This run uses the IHP SG13G2 PDK with a modified .lib file. The gates' delay, capacitance and power values were changed, so the results differ from those of the original IHP SG13G2. The other PDK files (.lef, .gds, wire RC) are unchanged.

==> src/rtl/regfile_wb_arbiter.sv <==
// Arbitrates ALU and load writebacks onto one register-file write port and tracks pending registers.
// Latency: EX grant to RegWEn is 1 cycle; load accept to RegWEn is at least 2 cycles (FIFO is not bypassed).
// Backpressure: ld_ready drops only when the load FIFO is full; ex_ready is high only in a cycle EX is granted.
module regfile_wb_arbiter #(
   parameter int LD_DEPTH = 2
) (
   input  logic        clk,
   input  logic        rst_n,
   input  logic        ex_valid,
   input  logic [4:0]  ex_rd,
   input  logic [31:0] ex_data,
   output logic        ex_ready,
   input  logic        ld_valid,
   input  logic [4:0]  ld_rd,
   input  logic [31:0] ld_data,
   output logic        ld_ready,
   input  logic        issue_valid,
   input  logic [4:0]  issue_rd,
   output logic [31:0] busy_mask,
   output logic        RegWEn,
   output logic [4:0]  rd_addr,
   output logic [31:0] rd_data,
   output logic [15:0] ex_stall_cnt
);

   localparam int PW = $clog2(LD_DEPTH);
   localparam int CW = PW + 1;

   typedef enum logic {
      SRC_EX = 1'b0,
      SRC_LD = 1'b1
   } src_t;

   logic [4:0]    fifo_rd   [LD_DEPTH];
   logic [31:0]   fifo_data [LD_DEPTH];
   logic [PW-1:0] wr_ptr;
   logic [PW-1:0] rd_ptr;
   logic [CW-1:0] count;
   logic          fifo_empty;
   logic          push;
   logic          pop;
   logic          grant_ex;
   logic          grant_ld;
   logic          conflict;
   logic [4:0]    sel_rd;
   logic [31:0]   sel_data;
   logic [31:0]   busy_next;
   src_t          last_winner;

   // Arbitration: sole candidate wins; on conflict the loser of the previous conflict wins.
   always_comb begin
      fifo_empty = (count == '0);
      ld_ready   = (count != CW'(LD_DEPTH));
      push       = ld_valid && ld_ready;
      conflict   = ex_valid && !fifo_empty;
      grant_ex   = rst_n && ex_valid && (fifo_empty || (last_winner == SRC_LD));
      grant_ld   = !fifo_empty && (!ex_valid || (last_winner == SRC_EX));
      pop        = grant_ld;
      ex_ready   = grant_ex;
      sel_rd     = grant_ld ? fifo_rd[rd_ptr]   : ex_rd;
      sel_data   = grant_ld ? fifo_data[rd_ptr] : ex_data;
   end

   // Load FIFO payload storage; contents are only meaningful while count covers them.
   always_ff @(posedge clk) begin
      if (push) begin
         fifo_rd[wr_ptr]   <= ld_rd;
         fifo_data[wr_ptr] <= ld_data;
      end
   end

   // Load FIFO pointers/occupancy and conflict history; reset discards any queued loads.
   always_ff @(posedge clk or negedge rst_n) begin
      if (!rst_n) begin
         wr_ptr      <= '0;
         rd_ptr      <= '0;
         count       <= '0;
         last_winner <= SRC_EX;
      end else begin
         if (push) wr_ptr <= wr_ptr + 1'b1;
         if (pop)  rd_ptr <= rd_ptr + 1'b1;
         count <= count + CW'(push) - CW'(pop);
         if (conflict) last_winner <= grant_ld ? SRC_LD : SRC_EX;
      end
   end

   // Register the granted request onto the write port; rd 0 completes the handshake silently.
   always_ff @(posedge clk or negedge rst_n) begin
      if (!rst_n) begin
         RegWEn  <= 1'b0;
         rd_addr <= '0;
         rd_data <= '0;
      end else if (grant_ex || grant_ld) begin
         RegWEn  <= (sel_rd != 5'd0);
         rd_addr <= sel_rd;
         rd_data <= sel_data;
      end else begin
         RegWEn  <= 1'b0;
      end
   end

   // Pending-write scoreboard: commit clears, issue sets afterwards so a re-issue wins.
   always_comb begin
      busy_next = busy_mask;
      if (RegWEn) busy_next[rd_addr] = 1'b0;
      if (issue_valid && (issue_rd != 5'd0)) busy_next[issue_rd] = 1'b1;
      busy_next[0] = 1'b0;
   end

   // Pending-write mask register.
   always_ff @(posedge clk or negedge rst_n) begin
      if (!rst_n) busy_mask <= '0;
      else        busy_mask <= busy_next;
   end

   // Saturating count of cycles where EX was presented but not granted.
   always_ff @(posedge clk or negedge rst_n) begin
      if (!rst_n) begin
         ex_stall_cnt <= '0;
      end else if (ex_valid && !ex_ready && (ex_stall_cnt != 16'hFFFF)) begin
         ex_stall_cnt <= ex_stall_cnt + 16'd1;
      end
   end

endmodule

==> config.mk <==
export PLATFORM = ihp-sg13g2
export DESIGN_NAME = regfile_wb_arbiter
export DESIGN_NICKNAME = d
export VERILOG_FILES = /design/src/rtl/regfile_wb_arbiter.sv
export SDC_FILE = /design/constraint.sdc
export NUM_CORES = 1
export LEC_CHECK = 0
export ABC_CLOCK_PERIOD_IN_PS = 3500
export BUFFER_PORTS_ARGS = -buffer_cell sg13g2_buf_2
export CAP_MARGIN = 20
export CORE_AREA = 20 20 173 176
export DETAILED_ROUTE_END_ITERATION = 10
export DIE_AREA = 0 0 193 196
export GPL_TIMING_DRIVEN = 0
export LIB_FILES = /design/modified/sg13g2_stdcell_typ_1p20V_25C.lib
export PLACE_DENSITY = 0.86
export SLEW_MARGIN = 5
export SYNTH_ARGS = -nofsm -noshare
export SYNTH_HDL_FRONTEND = slang
export SYNTH_SLANG_ARGS = --single-unit
==> constraint.sdc <==
create_clock -name clk -period 3.5 [get_ports clk]
set_input_delay 0.35 -clock clk [delete_from_list [all_inputs] [get_ports clk]]
set_output_delay 0.35 -clock clk [all_outputs]
set_load 0.005 [all_outputs]
==> ihp-sg13g2_excerpts/config.mk <==
# From ihp-sg13g2/config.mk (excerpt)
# The design's config.mk overrides what is set with ?=.
export DONT_USE_CELLS += \
sg13g2_lgcp_1 \
sg13g2_sighold \
sg13g2_slgcp_1 \
sg13g2_dfrbp_2
export MIN_ROUTING_LAYER    ?= Metal2
export MAX_ROUTING_LAYER    ?= Metal5
==> ihp-sg13g2_excerpts/tech.lef <==
# From ihp-sg13g2/lef/sg13g2_tech.lef (excerpt)
LAYER Metal2
  TYPE ROUTING ;
  DIRECTION VERTICAL ;
  PITCH 0.48 ;
  WIDTH 0.20 ;
END Metal2
LAYER Metal3
  TYPE ROUTING ;
  DIRECTION HORIZONTAL ;
  PITCH 0.42 ;
  WIDTH 0.20 ;
END Metal3
LAYER Metal4
  TYPE ROUTING ;
  DIRECTION VERTICAL ;
  PITCH 0.48 ;
  WIDTH 0.20 ;
END Metal4
LAYER Metal5
  TYPE ROUTING ;
  DIRECTION HORIZONTAL ;
  PITCH 0.42 ;
  WIDTH 0.20 ;
END Metal5
# From ihp-sg13g2/lef/sg13g2_stdcell.lef (excerpt)
SITE CoreSite
  CLASS CORE ;
  SIZE 0.48 BY 3.78 ;
END CoreSite
==> ihp-sg13g2_excerpts/setRC.tcl <==
# From ihp-sg13g2/setRC.tcl (excerpt)
# Resistance in kohm and capacitance in pF, per um of wire. Final timing uses extracted values instead.
set_layer_rc -layer Metal2 -resistance 2.53519E-03 -capacitance 1.69121E-04
set_layer_rc -layer Metal3 -resistance 1.54329E-03 -capacitance 1.82832E-04
set_layer_rc -layer Metal4 -resistance 6.31424E-04 -capacitance 1.66454E-04
set_layer_rc -layer Metal5 -resistance 6.84051E-04 -capacitance 8.57431E-05
set_wire_rc -signal -resistance 2.07259E-03 -capacitance 1.73072E-04
set_wire_rc -clock -resistance 2.48603E-03 -capacitance 1.44812E-04
==> ihp-sg13g2_excerpts/modified/cells.lib <==
/* Modified .lib (not the original IHP SG13G2 values) */
/* An excerpt, not the whole library; the values are the modified ones that the flow read. It holds,
   for a selection of cell families, the type with the most instances after synthesis of the first
   run. Some cells of the worst setup path after layout of the first run are included. Delay tables
   are given for some arcs of that path, cut to the rows and columns near its slews and loads. The
   other tables are samples, cut to their first index points. Other cells, attributes and tables are
   omitted. */
/* /design/modified/sg13g2_stdcell_typ_1p20V_25C.lib (modified) */
library (sg13g2_stdcell_typ_1p20V_25C) {
  delay_model : table_lookup;
  capacitive_load_unit (1,pf);
  leakage_power_unit : "1pW";
  time_unit : "1ns";
  voltage_unit : "1V";
  input_threshold_pct_fall : 50;
  input_threshold_pct_rise : 50;
  nom_voltage : 1.2;
  output_threshold_pct_fall : 50;
  output_threshold_pct_rise : 50;
  slew_lower_threshold_pct_fall : 20;
  slew_lower_threshold_pct_rise : 20;
  slew_upper_threshold_pct_fall : 80;
  slew_upper_threshold_pct_rise : 80;
  power_lut_template (POWER_7x7ds1) {
    variable_1 : input_transition_time;
    variable_2 : total_output_net_capacitance;
  }
  lu_table_template (TIMING_DELAY_7x7ds1) {
    variable_1 : input_net_transition;
    variable_2 : total_output_net_capacitance;
  }
  power_lut_template (passive_POWER_7x1ds1) {
    variable_1 : input_transition_time;
  }
  cell (sg13g2_a21oi_1) {
    area : 9.072;
    cell_leakage_power : 235.823;
    pin (Y) {
      direction : "output";
      function : "!((A1*A2)+B1)";
      timing () {
        related_pin : "A1";
        timing_sense : negative_unate;
        timing_type : combinational;
        cell_rise (TIMING_DELAY_7x7ds1) {
          index_1 ("0.0186, 0.0966");
          index_2 ("0.001, 0.0234, 0.039");
          values ( \
            "0.0511321, 0.194786, 0.292922", \
            "0.0791861, 0.230167, 0.328765" \
          );
        }
      }
    }
    pin (A1) {
      direction : "input";
      capacitance : 0.00325503;
    }
    pin (A2) {
      direction : "input";
      capacitance : 0.00329345;
    }
    pin (B1) {
      direction : "input";
      capacitance : 0.00310855;
    }
  }
  cell (sg13g2_and2_1) {
    area : 9.072;
    cell_leakage_power : 173.389;
    pin (X) {
      direction : "output";
      function : "(A*B)";
      timing () {
        related_pin : "A";
        timing_sense : positive_unate;
        timing_type : combinational;
        cell_rise (TIMING_DELAY_7x7ds1) {
          index_1 ("0.0186, 0.0966, 0.174");
          index_2 ("0.001, 0.0234");
          values ( \
            "0.0689494, 0.140485", \
            "0.102427, 0.174975", \
            "0.124395, 0.197803" \
          );
        }
      }
    }
    pin (A) {
      direction : "input";
      capacitance : 0.00241543;
    }
    pin (B) {
      direction : "input";
      capacitance : 0.00240931;
    }
  }
  cell (sg13g2_buf_1) {
    area : 7.2576;
    cell_leakage_power : 113.627;
    pin (X) {
      direction : "output";
      function : "A";
      timing () {
        related_pin : "A";
        timing_sense : positive_unate;
        timing_type : combinational;
        cell_rise (TIMING_DELAY_7x7ds1) {
          index_1 ("0.0186, 0.0966, 0.174");
          index_2 ("0.0234, 0.039, 0.0648");
          values ( \
            "0.132612, 0.182725, 0.265442", \
            "0.171612, 0.221806, 0.304393", \
            "0.196396, 0.246494, 0.329221" \
          );
        }
        cell_fall (TIMING_DELAY_7x7ds1) {
          index_1 ("0.0186, 0.0966, 0.174, 0.3294, 0.6408, 1.263");
          index_2 ("0.001, 0.0234, 0.039, 0.0648");
          values ( \
            "0.060603, 0.124075, 0.16419, 0.230193", \
            "0.0983035, 0.163456, 0.203648, 0.269704", \
            "0.121234, 0.187984, 0.2283, 0.294532", \
            "0.152634, 0.223777, 0.263985, 0.33029", \
            "0.19397, 0.272863, 0.313111, 0.379258", \
            "0.244151, 0.336843, 0.378554, 0.445136" \
          );
        }
      }
    }
    pin (A) {
      direction : "input";
      capacitance : 0.00203705;
    }
  }
  cell (sg13g2_buf_2) {
    area : 9.072;
    pin (X) {
      direction : "output";
      function : "A";
      timing () {
        related_pin : "A";
        timing_sense : positive_unate;
        timing_type : combinational;
        cell_rise (TIMING_DELAY_7x7ds1) {
          index_1 ("0.0186, 0.0966, 0.174");
          index_2 ("0.001, 0.0468");
          values ( \
            "0.0644785, 0.145132", \
            "0.107535, 0.189431", \
            "0.135393, 0.218993" \
          );
        }
      }
    }
    pin (A) {
      direction : "input";
      capacitance : 0.00235733;
    }
  }
  cell (sg13g2_dfrbpq_1) {
    area : 48.9888;
    cell_leakage_power : 811.72;
    pin (Q) {
      direction : "output";
      function : "IQ";
      timing () {
        related_pin : "CLK";
        timing_sense : non_unate;
        timing_type : rising_edge;
        cell_rise (TIMING_DELAY_7x7ds1) {
          index_1 ("0.0186, 0.0966");
          index_2 ("0.001, 0.0234");
          values ( \
            "0.214147, 0.303532", \
            "0.26562, 0.355792" \
          );
        }
      }
    }
    pin (CLK) {
      direction : "input";
      capacitance : 0.0026035;
      internal_power () {
        rise_power (passive_POWER_7x1ds1) {
          index_1 ("0.0186, 0.0966, 0.174");
          values ( \
            "0.00938978, 0.00906142, 0.00908386" \
          );
        }
      }
    }
    pin (D) {
      direction : "input";
      capacitance : 0.00133444;
    }
    pin (RESET_B) {
      direction : "input";
      capacitance : 0.00478146;
    }
    ff (IQ,IQN) {
      clear : "RESET_B'";
      clocked_on : "CLK";
      next_state : "D";
    }
  }
  cell (sg13g2_inv_1) {
    area : 5.4432;
    cell_leakage_power : 139.237;
    pin (Y) {
      direction : "output";
      function : "!(A)";
      timing () {
        related_pin : "A";
        timing_sense : negative_unate;
        timing_type : combinational;
        cell_rise (TIMING_DELAY_7x7ds1) {
          index_1 ("0.0186, 0.0966");
          index_2 ("0.001, 0.0234");
          values ( \
            "0.020976, 0.0865948", \
            "0.0406301, 0.129927" \
          );
        }
      }
    }
    pin (A) {
      direction : "input";
      capacitance : 0.00301082;
    }
  }
  cell (sg13g2_mux2_1) {
    area : 18.144;
    cell_leakage_power : 534.556;
    pin (X) {
      direction : "output";
      function : "(!S*A0)+(S*A1)";
      timing () {
        related_pin : "A0";
        timing_sense : positive_unate;
        timing_type : combinational;
        cell_rise (TIMING_DELAY_7x7ds1) {
          index_1 ("0.0186, 0.0966, 0.174");
          index_2 ("0.001, 0.0234");
          values ( \
            "0.0839835, 0.159055", \
            "0.121735, 0.19716", \
            "0.147425, 0.2238" \
          );
        }
      }
      internal_power () {
        related_pin : "S";
        rise_power (POWER_7x7ds1) {
          index_1 ("0.0186, 0.0966");
          index_2 ("0.001, 0.0234");
          values ( \
            "0.00544606, 0.00567442", \
            "0.00539126, 0.00560804" \
          );
        }
      }
    }
    pin (A0) {
      direction : "input";
      capacitance : 0.00233566;
    }
    pin (A1) {
      direction : "input";
      capacitance : 0.00242307;
    }
    pin (S) {
      direction : "input";
      capacitance : 0.00424226;
    }
  }
  cell (sg13g2_nand2_1) {
    area : 7.2576;
    pin (Y) {
      direction : "output";
      function : "!(A*B)";
      timing () {
        related_pin : "B";
        timing_sense : negative_unate;
        timing_type : combinational;
        cell_fall (TIMING_DELAY_7x7ds1) {
          index_1 ("0.0966, 0.174, 0.3294");
          index_2 ("0.039, 0.0648, 0.108");
          values ( \
            "0.302977, 0.442262, 0.675048", \
            "0.348483, 0.489679, 0.722862", \
            "0.427276, 0.578411, 0.81665" \
          );
        }
      }
    }
    pin (A) {
      direction : "input";
      capacitance : 0.00314566;
    }
    pin (B) {
      direction : "input";
      capacitance : 0.00324615;
    }
  }
  cell (sg13g2_nand2b_1) {
    area : 9.072;
    cell_leakage_power : 162.059;
    pin (Y) {
      direction : "output";
      function : "!(!A_N*B)";
    }
    pin (A_N) {
      direction : "input";
      capacitance : 0.00244398;
    }
    pin (B) {
      direction : "input";
      capacitance : 0.00329765;
    }
  }
  cell (sg13g2_nor2_1) {
    area : 7.2576;
    cell_leakage_power : 133.507;
    pin (Y) {
      direction : "output";
      function : "!(A+B)";
      timing () {
        related_pin : "A";
        timing_sense : negative_unate;
        timing_type : combinational;
        cell_rise (TIMING_DELAY_7x7ds1) {
          index_1 ("0.174, 0.3294, 0.6408");
          index_2 ("0.001, 0.0234");
          values ( \
            "0.115348, 0.339858", \
            "0.138481, 0.410077", \
            "0.166364, 0.521458" \
          );
        }
      }
    }
    pin (A) {
      direction : "input";
      capacitance : 0.00264539;
    }
    pin (B) {
      direction : "input";
      capacitance : 0.00253958;
    }
  }
  cell (sg13g2_o21ai_1) {
    area : 9.072;
    cell_leakage_power : 273.542;
    pin (Y) {
      direction : "output";
      function : "!((A1+A2)*B1)";
      timing () {
        related_pin : "A1";
        timing_sense : negative_unate;
        timing_type : combinational;
        cell_rise (TIMING_DELAY_7x7ds1) {
          index_1 ("0.0186, 0.0966");
          index_2 ("0.001, 0.0234");
          values ( \
            "0.0594889, 0.199028", \
            "0.08486, 0.227868" \
          );
        }
      }
      internal_power () {
        related_pin : "B1";
        rise_power (POWER_7x7ds1) {
          index_1 ("0.0186, 0.0966");
          index_2 ("0.001, 0.0234");
          values ( \
            "0.00131187, 0.00170969", \
            "0.00119306, 0.00152686" \
          );
        }
      }
    }
    pin (A1) {
      direction : "input";
      capacitance : 0.00269724;
    }
    pin (A2) {
      direction : "input";
      capacitance : 0.00267248;
    }
    pin (B1) {
      direction : "input";
      capacitance : 0.0025677;
    }
  }
  cell (sg13g2_or3_1) {
    area : 12.7008;
    cell_leakage_power : 229.215;
    pin (X) {
      direction : "output";
      function : "(A+B+C)";
      timing () {
        related_pin : "A";
        timing_sense : positive_unate;
        timing_type : combinational;
        cell_rise (TIMING_DELAY_7x7ds1) {
          index_1 ("0.0186, 0.0966, 0.174");
          index_2 ("0.001, 0.0234, 0.039");
          values ( \
            "0.0871511, 0.178466, 0.237474", \
            "0.142347, 0.234194, 0.293148", \
            "0.179873, 0.273194, 0.332097" \
          );
        }
      }
    }
    pin (A) {
      direction : "input";
      capacitance : 0.00207538;
    }
    pin (B) {
      direction : "input";
      capacitance : 0.0020221;
    }
    pin (C) {
      direction : "input";
      capacitance : 0.00192246;
    }
  }
  cell (sg13g2_tiehi) {
    area : 7.2576;
    cell_leakage_power : 66.1954;
    pin (L_HI) {
      direction : "output";
      function : "1";
    }
  }
  cell (sg13g2_xnor2_1) {
    area : 14.5152;
    cell_leakage_power : 397.325;
    pin (Y) {
      direction : "output";
      function : "!(A^B)";
      timing () {
        related_pin : "A";
        timing_sense : non_unate;
        timing_type : combinational;
        cell_rise (TIMING_DELAY_7x7ds1) {
          index_1 ("0.0186, 0.0966, 0.174");
          index_2 ("0.001, 0.0234, 0.039");
          values ( \
            "0.0728908, 0.249796, 0.370305", \
            "0.109797, 0.292901, 0.413898", \
            "0.132723, 0.330132, 0.452174" \
          );
        }
      }
    }
    pin (A) {
      direction : "input";
      capacitance : 0.00567801;
    }
    pin (B) {
      direction : "input";
      capacitance : 0.00513919;
    }
  }
}
# results with the modified .lib
# After elaboration in Yosys (flattened, before gate mapping)
# Memory sizes are Yosys's and may differ from the RTL's.
# Cells that the tools add are included.
dict set report classes {
  add_sub_neg 5
  n_mul 0
  div 0
  order_cmp 4
  n_eq_ne 2
  n_shift 0
  n_mux 12
  bitwise 4
  reduce_logical 19
}
# cell n
set ops {}
lappend ops {{two-way mux 32 bit} 3}
lappend ops {{AND 32 bit} 1}
lappend ops {{NOT 32 bit} 1}
lappend ops {{OR 32 bit} 1}
lappend ops {{adder 16 x 1 -> 16 bit (second input constant)} 1}
lappend ops {{inequality test 16 bit (second input constant)} 1}
lappend ops {{less-than comparator 5 x 6 -> 1 bit (second input constant)} 2}
lappend ops {{demux 1 bit (select 5 bit)} 2}
lappend ops {{>= comparator 5 x 1 -> 1 bit (second input constant)} 2}
lappend ops {{logical AND 1 bit} 10}
lappend ops {{nonzero test 5 bit} 2}
lappend ops {{two-way mux 1 bit} 6}
lappend ops {{two-way mux 5 bit} 1}
lappend ops {{zero test 1 bit} 3}
lappend ops {{logical OR 1 bit} 3}
lappend ops {{adder 1 bit (second input constant)} 2}
lappend ops {{adder 2 x 1 -> 2 bit} 1}
lappend ops {{zero test 2 bit} 1}
lappend ops {{inequality test 2 bit (second input constant)} 1}
lappend ops {{subtractor 2 x 1 -> 2 bit} 1}
lappend ops {{NOT 1 bit} 1}
dict set report word_totals {
  register_bits 90
  latch_bits 0
  ramBits 74
  romBits 0
  in_bits 84
  output_inout_bits 88
  elab_cells 57
  n_memories 2
}
# name words word_bits read_ports rd_clocked_by_memory_dff wr line
set memory_table {}
lappend memory_table {fifo_data 2 32 1 0 1 35} ;# logic [31:0] fifo_data [LD_DEPTH];
lappend memory_table {fifo_rd 2 5 1 0 1 34} ;# logic [4:0] fifo_rd [LD_DEPTH];

# Depth between registers and ports, before layout
# Gate-level depths: netlist of the first run.
dict set report depth {
  depth_word 9
  ltp_mapped 8
  ltp_nobuf 5
}

# Worst setup path before layout of the first run
# OpenSTA, ideal clock, no wires.
dict set report synth_path {
  path_kind {reg-to-reg}
  from {reg ex_stall_cnt[0]}
  to {reg ex_stall_cnt[9]}
  setup_time_ps 177
  arrival_ps 1277
  required_ps 3323
  slack_ps 2047
  stages_incl_launch_ff 7
  n_path_buf 1
  period_less_slack_ps 1453
  cell_sequence {dfrbpq_1 and2_1 buf_2 and4_1 nand4_1 nor3_2 xor2_1}
}
dict set report synth_via {
  elab_chain_len 2
  elab_cells_between_ends 3
  cone_classes {1 x add/sub; 1 x eq/ne; 1 x reduce/logical}
}
# item line
set synth_rtl {}
lappend synth_rtl {{start: declaration} 23} ;# output logic [15:0] ex_stall_cnt
lappend synth_rtl {{start signal: assignment} 121} ;# ex_stall_cnt <= ex_stall_cnt + 16'd1;
lappend synth_rtl {{branches (longest 2 deep; another with adder 16 x 1 -> 16 bit)} n/a}
# Parallel ways; which one is timed is not known.
# A chain may end at the register's enable or synchronous reset.

# Final worst setup path of the first run
dict set report layout_path {
  from {in rst_n}
  to {out ex_ready}
}
dict set report layout_via {
  elab_chain_len 2
}
# item line
set layout_rtl {}
lappend layout_rtl {{start: declaration} 8} ;# input logic rst_n,
lappend layout_rtl {{logical AND 1 bit (2 in a row)} 56} ;# grant_ex = rst_n && ex_valid && (fifo_empty || (last_winner == SRC_LD));
lappend layout_rtl {{end: declaration} 12} ;# output logic ex_ready,
# No other way between the ends.

# Cells and area after synthesis of the first run, for the excerpt's cell types
# lib_cell n area_um2
set synth_cells_by_type {}
lappend synth_cells_by_type {dfrbpq_1 164 8034.2}
lappend synth_cells_by_type {mux2_1 123 2231.7}
lappend synth_cells_by_type {o21ai_1 102 925.3}
lappend synth_cells_by_type {nand2b_1 44 399.2}
lappend synth_cells_by_type {nor2_1 42 304.8}
lappend synth_cells_by_type {a21oi_1 37 335.7}
lappend synth_cells_by_type {buf_1 31 225.0}
lappend synth_cells_by_type {nand2_1 22 159.7}
lappend synth_cells_by_type {buf_2 10 90.7}
lappend synth_cells_by_type {xnor2_1 9 130.6}
lappend synth_cells_by_type {inv_1 6 32.7}
lappend synth_cells_by_type {and2_1 5 45.4}
lappend synth_cells_by_type {or3_1 1 12.7}
lappend synth_cells_by_type {tiehi 1 7.3}
lappend synth_cells_by_type {{other types (16)} 50 535.2}
lappend synth_cells_by_type {total 647 13470.1}

# Worst setup path after layout of the first run, arc by arc
# Extracted parasitics: loads include the wires, and delays are computed at the effective capacitance, not at the whole load.
dict set report layout_path_start {
  path_kind {input-to-output}
  input_arrival_ns 0.3500
}
# lib_cell arc edge_in_out wire_delay_in_ns input_slew_ns load_cap_pF arc_delay_ns out_arrival_ns
set layout_path_arcs {}
lappend layout_path_arcs {buf_2 {A to X} {rise to rise} 0.0000 0.0001 0.0026 0.0570 0.4071}
lappend layout_path_arcs {buf_1 {A to X} {rise to rise} 0.0000 0.0195 0.0340 0.1662 0.5733}
lappend layout_path_arcs {buf_1 {A to X} {rise to rise} 0.0012 0.1655 0.0329 0.2239 0.7984}
lappend layout_path_arcs {buf_1 {A to X} {rise to rise} 0.0003 0.1611 0.0273 0.2045 1.0031}
lappend layout_path_arcs {buf_1 {A to X} {rise to rise} 0.0005 0.1354 0.0482 0.2634 1.2670}
lappend layout_path_arcs {nand2_1 {B to Y} {rise to fall} 0.0001 0.2311 0.0530 0.4552 1.7223}
lappend layout_path_arcs {buf_1 {A to X} {fall to fall} 0.0006 0.4172 0.0192 0.2238 1.9467}
lappend layout_path_arcs {buf_1 {A to X} {fall to fall} 0.0001 0.0873 0.0512 0.2292 2.1760}
lappend layout_path_arcs {nor2_1 {A to Y} {fall to rise} 0.0003 0.1873 0.0040 0.1484 2.3247}
lappend layout_path_arcs {buf_2 {A to X} {rise to rise} 0.0000 0.1018 0.0096 0.1248 2.4495}
dict set report layout_capture {
  arrival_ns 2.4496
  required_ns 3.1500
  slack_ns 0.7004
}

# results with the modified .lib
==> results of run 1 <==
[metal layers]
layer | up-vias | part of all wire | global-route usage
Metal1 | 2990 | - | -
Metal2 | 2600 | 0.53 | 0.260
Metal3 | 155 | 0.44 | 0.161
Metal4 | 0 | 0.035 | 0.00151
Metal5 | - | 0 | 0
[kinds of logic (layout without fill, tap and decap cells)]
kind of cell,after synthesis,count (layout),share of synthesized area
mux,123,123,0.166
xor+xnor,12,12,0.0129
flops,164,164,0.596
buf+inv,49,312,0.0287
other cells,2,75,0.00108
simple gates,158,158,0.102
compound gates,139,139,0.0936
[flip-flops by register name, summed over array words and instances (netlist names)]
signal,count
last_winner,1
count,2
RegWEn,1
wr_ptr,1
rd_data,32
ex_stall_cnt,16
fifo_rd,10
fifo_data,64
rd_ptr,1
busy_mask,31
rd_addr,5
[synth_stat cells, types with 2 or more instances]
library cell,count
xnor2_1,9
mux2_1,123
inv_1,6
buf_2,10
nand3_1,16
xor2_1,3
nor3_1,5
and2_1,5
nor2_1,42
dfrbpq_1,164
buf_1,31
o21ai_1,102
nor2b_1,7
nand3b_1,4
nand2_1,22
nand2b_1,44
nor4_1,2
a21oi_1,37
nand4_1,4
[worst max-delay path, cell delays in order]
cell	delay (ns)
buf_2	0.06
buf_1	0.17
buf_1	0.22
buf_1	0.20
buf_1	0.26
nand2_1	0.46
buf_1	0.22
buf_1	0.23
nor2_1	0.15
buf_2	0.12
[stage by stage]
step | cells | hold slack [ns] | power (µW) | util | setup slack [ns]
detailed placement | 930 | 0.346 | 5140 | 0.686 | 0.627
global placement | 887 | 0.341 | 5010 | 0.672 | 0.103
global route | 983 | 0.128 | 7160 | 0.752 | 0.437
floorplan | 720 | 0.340 | 4360 | - | 2.05
finish | 983 | 0.164 | 6780 | 0.752 | 0.700
CTS | 983 | 0.146 | 6790 | 0.752 | 0.605
[placed cells by master (no fill, tap or decap), drive strengths merged]
cell    instances
o21ai         102
xnor2           9
nor3            6
nor2           43
or3             1
nor2b           8
and4            1
tiehi          74
nand2b         44
nand3b          4
mux2          123
buf           302
and3            1
nand4           4
tielo           1
inv            10
nor4            2
nand3          16
xor2            3
or2             1
nand2          22
and2            5
a21oi          37
dfrbpq        164
[cell type report]
class	instances	area (µm²)
Sequential cell	164	8030
Fill cell	892	5730
Multi-Input combinational cell	432	5030
Timing Repair Buffer	210	1830
Clock buffer	49	1500
Tie cell	75	544
Buffer	43	354
Inverter	6	32.7
Clock inverter	4	21.8
[path summary, 6_finish.rpt]
path / to / start / cells past startpoint
max reg2reg: fifo_data[0][29]$_DFFE_PP_ / count[0]$_DFF_PN0_ / 9
min: fifo_data[0][7]$_DFFE_PP_ / ld_data[7] / 2
min in group asynchronous: wr_ptr$_DFFE_PN0P_ / rst_n / 3
max: ex_ready / rst_n / 10
min reg2reg: busy_mask[31]$_DFF_PN0_ / busy_mask[31]$_DFF_PN0_ / 2
max in group asynchronous: busy_mask[22]$_DFF_PN0_ / rst_n / 5
[power by group through the flow]
stage	combinational, µW	sequential, µW	clock [µW]
floorplan	955	3410	0
global placement	1550	3460	0
detailed placement	1670	3480	0
CTS	1690	3470	1630
global route	1890	3530	1730
finish	1680	3470	1620
==> metrics.md, run 1 <==
| Metric | Value |
|---|---|
| GRT overflow | 0 |
| Sequential element share of the synthesized area | 0.596 |
| Cts hold-fix bufs | 0 |
| Worst vdd ir | 6.13 mV |
| WP data required | ~3.2 ns |
| Worst skew pair latency | ~0.42 ns |
| Clock transition at the registers of the reported paths | 0.03 ns |
| Sw power | 1820 µW |
| GP Congestion | approximately 0.56 |
| DIE AREA | 37,800 µm² |
| Port bufs | ~170 |
| Sum Neg Setup Slack | 0 ns |
| #FFs+latches synth | ~160 |
| Via count | between 5k and 6k |
| Initial antenna violation count | 0 |
| Detail Route Antenna Nets | 0 |
| Cell taking the most area after synthesis | dfrbpq_1 |
| Failing checks | max-fanout violations |
| Wl on Metal2 | 15,300 µm |
| N_diodes | 0 |
| Total CTS buffers | roughly 50 |
| Yosys warns | 1 |
| Initial core utilization | 0.584 |
| Detailed-routed wire length on Metal3 | between 10,000 and 15,000 µm |
| CTS Sinks | 164 |
| Fin nets | roughly 1.1k |
| DR WL/cell | 29.7 µm |
| Largest net degree at the start of global routing | 17 |
| Core Area | about 23,000 µm² |
| DRC Markers | 0 |
| DP Wirelength | around 22,000 µm |
| Top Ports | approximately 170 |
| Mapped cell area | 13,500 µm² |
| CTS Buffer Depth | 3 |
| Rows | 40 |
| Final-report hold violation count | 0 |
| Unrepaired setup endpoints after global routing | no |
| Internal | just under 5000 µW |
| Synth area leaders | dfrbpq_1, mux2_1, o21ai_1 |
| Logic gate share of total power | 0.248 |
| TritonCTS clock tree | built |
| Yosys cell types | 30 |
| Status | complete, but fails checks |
| Htree depth | 5 |
| Wirelength, routed | between 20,000 and 30,000 µm |
| Pre-antenna DRT Iters | 4 |
| CP max FO | 8 |
| Die width | between 150 and 200 µm |
| TAP cells | 0 |
| P_leak | approximately 0.66 µW |
| Mean area per synthesized cell | about 21 µm² |
| CP Launch Type | input pin |
| PD cells | approximately 390 nW/µm² |
| 1st-iter DRT viols | around 360 |
| Slew Limit Fails | 0 |
| Fmax | ~360 MHz |
| Vias per cell | 5.84 |
| Setup Fix Bufs, Post-CTS | 0 |
| GRT Util Overall | 0.103 |
| Vias in the first global route | roughly 6.0k |
| Max-fanout violation count | 1 |
| Share of cells above drive strength 1 | 0.235 |
| Crit Path Class | input pin to primary output |
| Final instance area | roughly 17,000 µm² |
| Total of max-cap violations | 0 |
| Synth top area share | 0.596 |
| Clock power share | 0.240 |
| FF-to-FF setup slack | roughly 1.4 ns |
| Switching share of total power | 0.268 |
| CTS Root Cell | buf_8 |
| Layout area overhead | 28.8% |
| Final-report setup violation count | 0 |
| Skew final | about 0.0094 ns |
| Tightest Pin Transition | around 0.44 ns |
| Post-DP Area | about 16,000 µm² |
| Metal4 wire length | 1020 µm |
| Seq pwr share | 0.512 |
| Post-Syn Instances | about 650 |
| Tcrit/Tclk final | 0.800 |
| Worst hold-check path type | input pin to register |
| Die Height | ~200 µm |
| Global-route wire length before repair | 43,800 µm |
| Top_reg_cell synth | dfrbpq_1 |
| Post-layout min period | approximately 2.8 ns |
| # resized after CTS | 0 |
| CP endpoint kind | primary output |
| Worst path arrival time | 2.45 ns |
| Rel. slew slack | 0.825 |
No activity file was read; power rests on OpenSTA's default activity.
==> inputs of run 2 (changes only) <==
Settings changed: ABC_AREA set to 1, ABC_CLOCK_PERIOD_IN_PS 3500 to 2600, CORE_AREA 20 20 173 176 to 20 20 180 183, DIE_AREA 0 0 193 196 to 0 0 200 203, PLACE_DENSITY 0.86 to 0.81.
Clock period 3.5 ns to 2.6 ns, I/O delays scaled along.
# results with the modified .lib
==> metrics.md, run 2 <==
| Metric | Value |
|---|---|
| Status | complete, but fails checks |
| Failing checks | max-fanout violations |
| CP max FO | 8 (unchanged) |
| Post-Syn Instances | 832 (+29%) |
| Synth area leaders | dfrbpq_1, o21ai_1, nand2_1 |
| Detailed-routed wire length on Metal3 | 14,600 µm (+14%) |
| Share of cells above drive strength 1 | 0.196 (-0.0385) |
| #FFs+latches synth | 164 (unchanged) |
| Most flops, register | fifo_data |
| Port bufs | 167 (unchanged) |
| Top post-synthesis cells by count | o21ai_1, dfrbpq_1, nand2_1, and2_1, inv_1 |
| Leading cell type in the layout, fill and taps excluded | o21ai_1 |
| Fin nets | 1,268 (+19%) |
| DRC Markers | 0 (unchanged) |
| Worst path arrival time | 2.74 ns (+0.29 ns) |
| Synth top area share | 0.581 (-0.0155) |
| Max-fanout violation count | 1 (unchanged) |
| DR WL/cell | 27.1 µm (-8.6%) |
| Final-report setup violation count | 0 (unchanged) |
| Clock transition at the registers of the reported paths | 0.03 ns (about the same) |
| Final-report hold violation count | 0 (unchanged) |
| Total CTS buffers | 49 (unchanged) |
| Die Height | 203 µm (+3.6%) |
| Compound-Gate Fraction of Synth Area | 0.173 (+0.0796) |
| Wl on Metal2 | 16,400 µm (+6.9%) |
| DP Wirelength | 24,300 µm (+12%) |
| Multiplexer share of the synthesized area | 0.00656 (-0.159) |
| Worst vdd ir | 5.21 mV (-15%) |
| Tightest Pin Transition | 0.332 ns (-0.106 ns) |
| Initial core utilization | 0.545 (-0.0387) |
| Depth of the most critical reg-to-reg path | 13 (+4) |
| Worst skew pair latency | 0.42 ns (about the same) |
| Mean area per synthesized cell | 16.6 µm² (-20%) |
| Most common cell in the netlist | o21ai_1 |
| Layout area overhead | 29.0% |
| Worst hold path endpoint | fifo_data[0][13]$_DFFE_PP_ |
| WP data required | 2.84 ns (-0.31 ns) |
| Place WS | -0.0815 ns (-0.708 ns) |
| Cell taking the most area after synthesis | dfrbpq_1 |
| Hold path startpoint | ld_data[13] |
| Vias per cell | 5.73 (-2.0%) |
| TAP cells | 0 (unchanged) |
| WHS | 0.0435 ns (-0.121 ns) |
| Largest regs | fifo_data x64, rd_data x32, busy_mask x31 |
| XOR/XNOR share of the synthesized area | 0.0210 (+0.00806) |
| Setup ws final | 0.0972 ns (-0.603 ns) |
| Max reg flops | 64 (unchanged) |
| Yosys warns | 1 (unchanged) |
| N_diodes | 0 (unchanged) |
| Metal4 wire length | 1160 µm (+14%) |
| Multi-input gate area | 4950 µm² (-1.7%) |
| Largest net degree at the start of global routing | 17 (unchanged) |
| CTS Sinks | 164 (unchanged) |
| Worst hold-check path type | input pin to register |
| RR Endpoint | ex_stall_cnt[8]$_DFFE_PN0P_ |
| Simple-Gate Fraction of Synth Area | 0.157 (+0.0557) |
| Top_reg_cell synth | dfrbpq_1 |
| Rel. slew slack | 0.867 (+0.0422) |
| Crit Path Class | register to register |
| Pre-antenna DRT Iters | 4 (unchanged) |
| FF+latch area | 8030 µm² (unchanged) |
| Initial antenna violation count | 0 (unchanged) |
| CTS Buffer Depth | 3 (unchanged) |
| CP Launch Type | register |
| Skew final | 0.00654 ns (-0.00286 ns) |
| Commonest non-fill, non-tap cells in the layout | o21ai_1, buf_2, dfrbpq_1 |
| GP Congestion | 0.561 (+0.36%) |
| Hold depth | 3 (+1) |
| P_leak | 0.761 µW (+15%) |
| Fill cells | 1,181 (+32%) |
| Detail Route Antenna Nets | 0 (unchanged) |
| Slew Limit Fails | 0 (unchanged) |
| Global-route wire length before repair | 48,200 µm (+9.9%) |
| Rows | 42 (+5.0%) |
| PD cells | 507 nW/µm² (+30%) |
| DIE AREA | 40,600 µm² (+7.3%) |
| Mapped cell area | 13,800 µm² (+2.7%) |
| GRT Util Overall | 0.104 (+0.00138) |
| Die width | 200 µm (+3.6%) |
| CTS Root Cell | buf_8 |
| Top Ports | 172 (unchanged) |
| 1st-iter DRT viols | 387 (+9.0%) |
| Fmax | approximately 400 MHz |
| Total of max-cap violations | 0 (unchanged) |
| Tcrit/Tclk final | 0.963 |
| Crit Reg-Reg Startpoint | ex_stall_cnt[0]$_DFFE_PN0P_ |
| Wirelength, routed | 32,100 µm (+10%) |
| Via count | 6,790 (+18%) |
| TritonCTS clock tree | built |
| FF-to-FF setup slack | 0.1 ns (-1.30 ns) |
| Core Area | 25,400 µm² (+10%) |
| Post-layout min period | between 2 and 3 ns |
| GRT overflow | 0 (unchanged) |
| Largest family of logic cells by synthesized area | compound AO/OA/AOI/OAI gates |
| CP endpoint kind | register |
| Yosys cell types | 22 (-27%) |
| Htree depth | 5 (unchanged) |
| Vias in the first global route | 6,831 (+14%) |
| Sequential element share of the synthesized area | 0.581 (-0.0155) |
-- run 2: cell count changes in the layout (fill, tap and decap cells not counted), moves of 9 or more --
cell | previous run | this run
inv_1 | 10 | 70
buf_2 | 177 | 168
nor2_1 | 42 | 6
and2_1 | 5 | 67
a21oi_1 | 37 | 3
nand2_2 | 0 | 9
buf_1 | 74 | 112
nand2_1 | 22 | 100
o21ai_1 | 102 | 261
mux2_1 | 123 | 5
-- run 2: per-layer routing --
| layer | global-route usage | part of all wire | vias to the layer above |
|---|---|---|---|
| Metal1 | - | - | 3508 |
| Metal3 | 0.167 | 0.45 | 181 |
| Metal2 | 0.259 | 0.51 | 3101 |
| Metal4 | 0.000752 | 0.036 | 0 |
| Metal5 | 0 | 0 | - |
-- run 2: layout make-up --
| cell class | count | share of cell area |
|---|---|---|
| clock buffer | 49 | 0.0843 |
| inverter | 66 | 0.0201 |
| timing repair buffer | 228 | 0.110 |
| buffer | 55 | 0.0263 |
| tie | 75 | 0.0305 |
| sequential | 164 | 0.450 |
| clock inverter | 4 | 0.00122 |
| multi-input combinational | 545 | 0.277 |
-- run 2: logic make-up (layout without fill, tap and decap cells) --
kind of cell    Yosys count  in the layout
compound gates          264            264
xor+xnor                 20             20
buf+inv                 121            402
flops                   164            164
mux                       5              5
other cells               2             75
simple gates            256            256
-- run 2: per-stage QoR --
step	total power (µW)	setup TNS, ns	std cells	util	cell area (µm²)
after global routing	9570	-0.282	1186	0.703	17800
final	9050	0	1186	0.703	17800
after global placement	6630	-4.62	1072	0.626	15900
after detailed placement	6860	-0.499	1128	0.642	16300
after floorplan	5760	0	905	-	14400
after CTS	9070	0	1183	0.702	17800
-- run 2: worst max-delay path, stage by stage, from the launching register on --
cell,delay [ns]
dfrbpq_1,0.32
nand2_2,0.12
nor2b_2,0.13
nand4_1,0.24
nor2b_2,0.18
nand4_1,0.24
nor2b_2,0.16
nand4_1,0.22
o21ai_1,0.17
buf_8,0.15
buf_16,0.09
buf_2,0.17
nand2_2,0.09
o21ai_1,0.05
-- run 2: how the worst max path moves through the flow --
stage                                startpoint                      endpoint  slack (ns)  cells after the start
floorplan           ex_stall_cnt[0]$_DFFE_PN0P_   ex_stall_cnt[6]$_DFFE_PN0P_        0.52                     12
global placement                          rst_n       rd_data[13]$_DFFE_PN0P_       -0.18                      7
detailed placement  ex_stall_cnt[1]$_DFFE_PN0P_  ex_stall_cnt[12]$_DFFE_PN0P_       -0.08                     13
CTS                 ex_stall_cnt[1]$_DFFE_PN0P_   ex_stall_cnt[8]$_DFFE_PN0P_        0.03                     13
global route        ex_stall_cnt[0]$_DFFE_PN0P_   ex_stall_cnt[8]$_DFFE_PN0P_       -0.06                     13
finish              ex_stall_cnt[0]$_DFFE_PN0P_   ex_stall_cnt[8]$_DFFE_PN0P_         0.1                     13
-- run 2: power by group --
part	total, µW	internal [µW]	switching (µW)
registers	4590	4210	375
clock network	2190	1410	780
logic	2280	861	1420
-- run 2: timing repair --
item,4_1_cts,5_1_grt
setup buffers,2,3
gates resized for setup,0,1
gates cloned,0,0
endpoints found under the setup margin,8,11
hold buffers,0,0
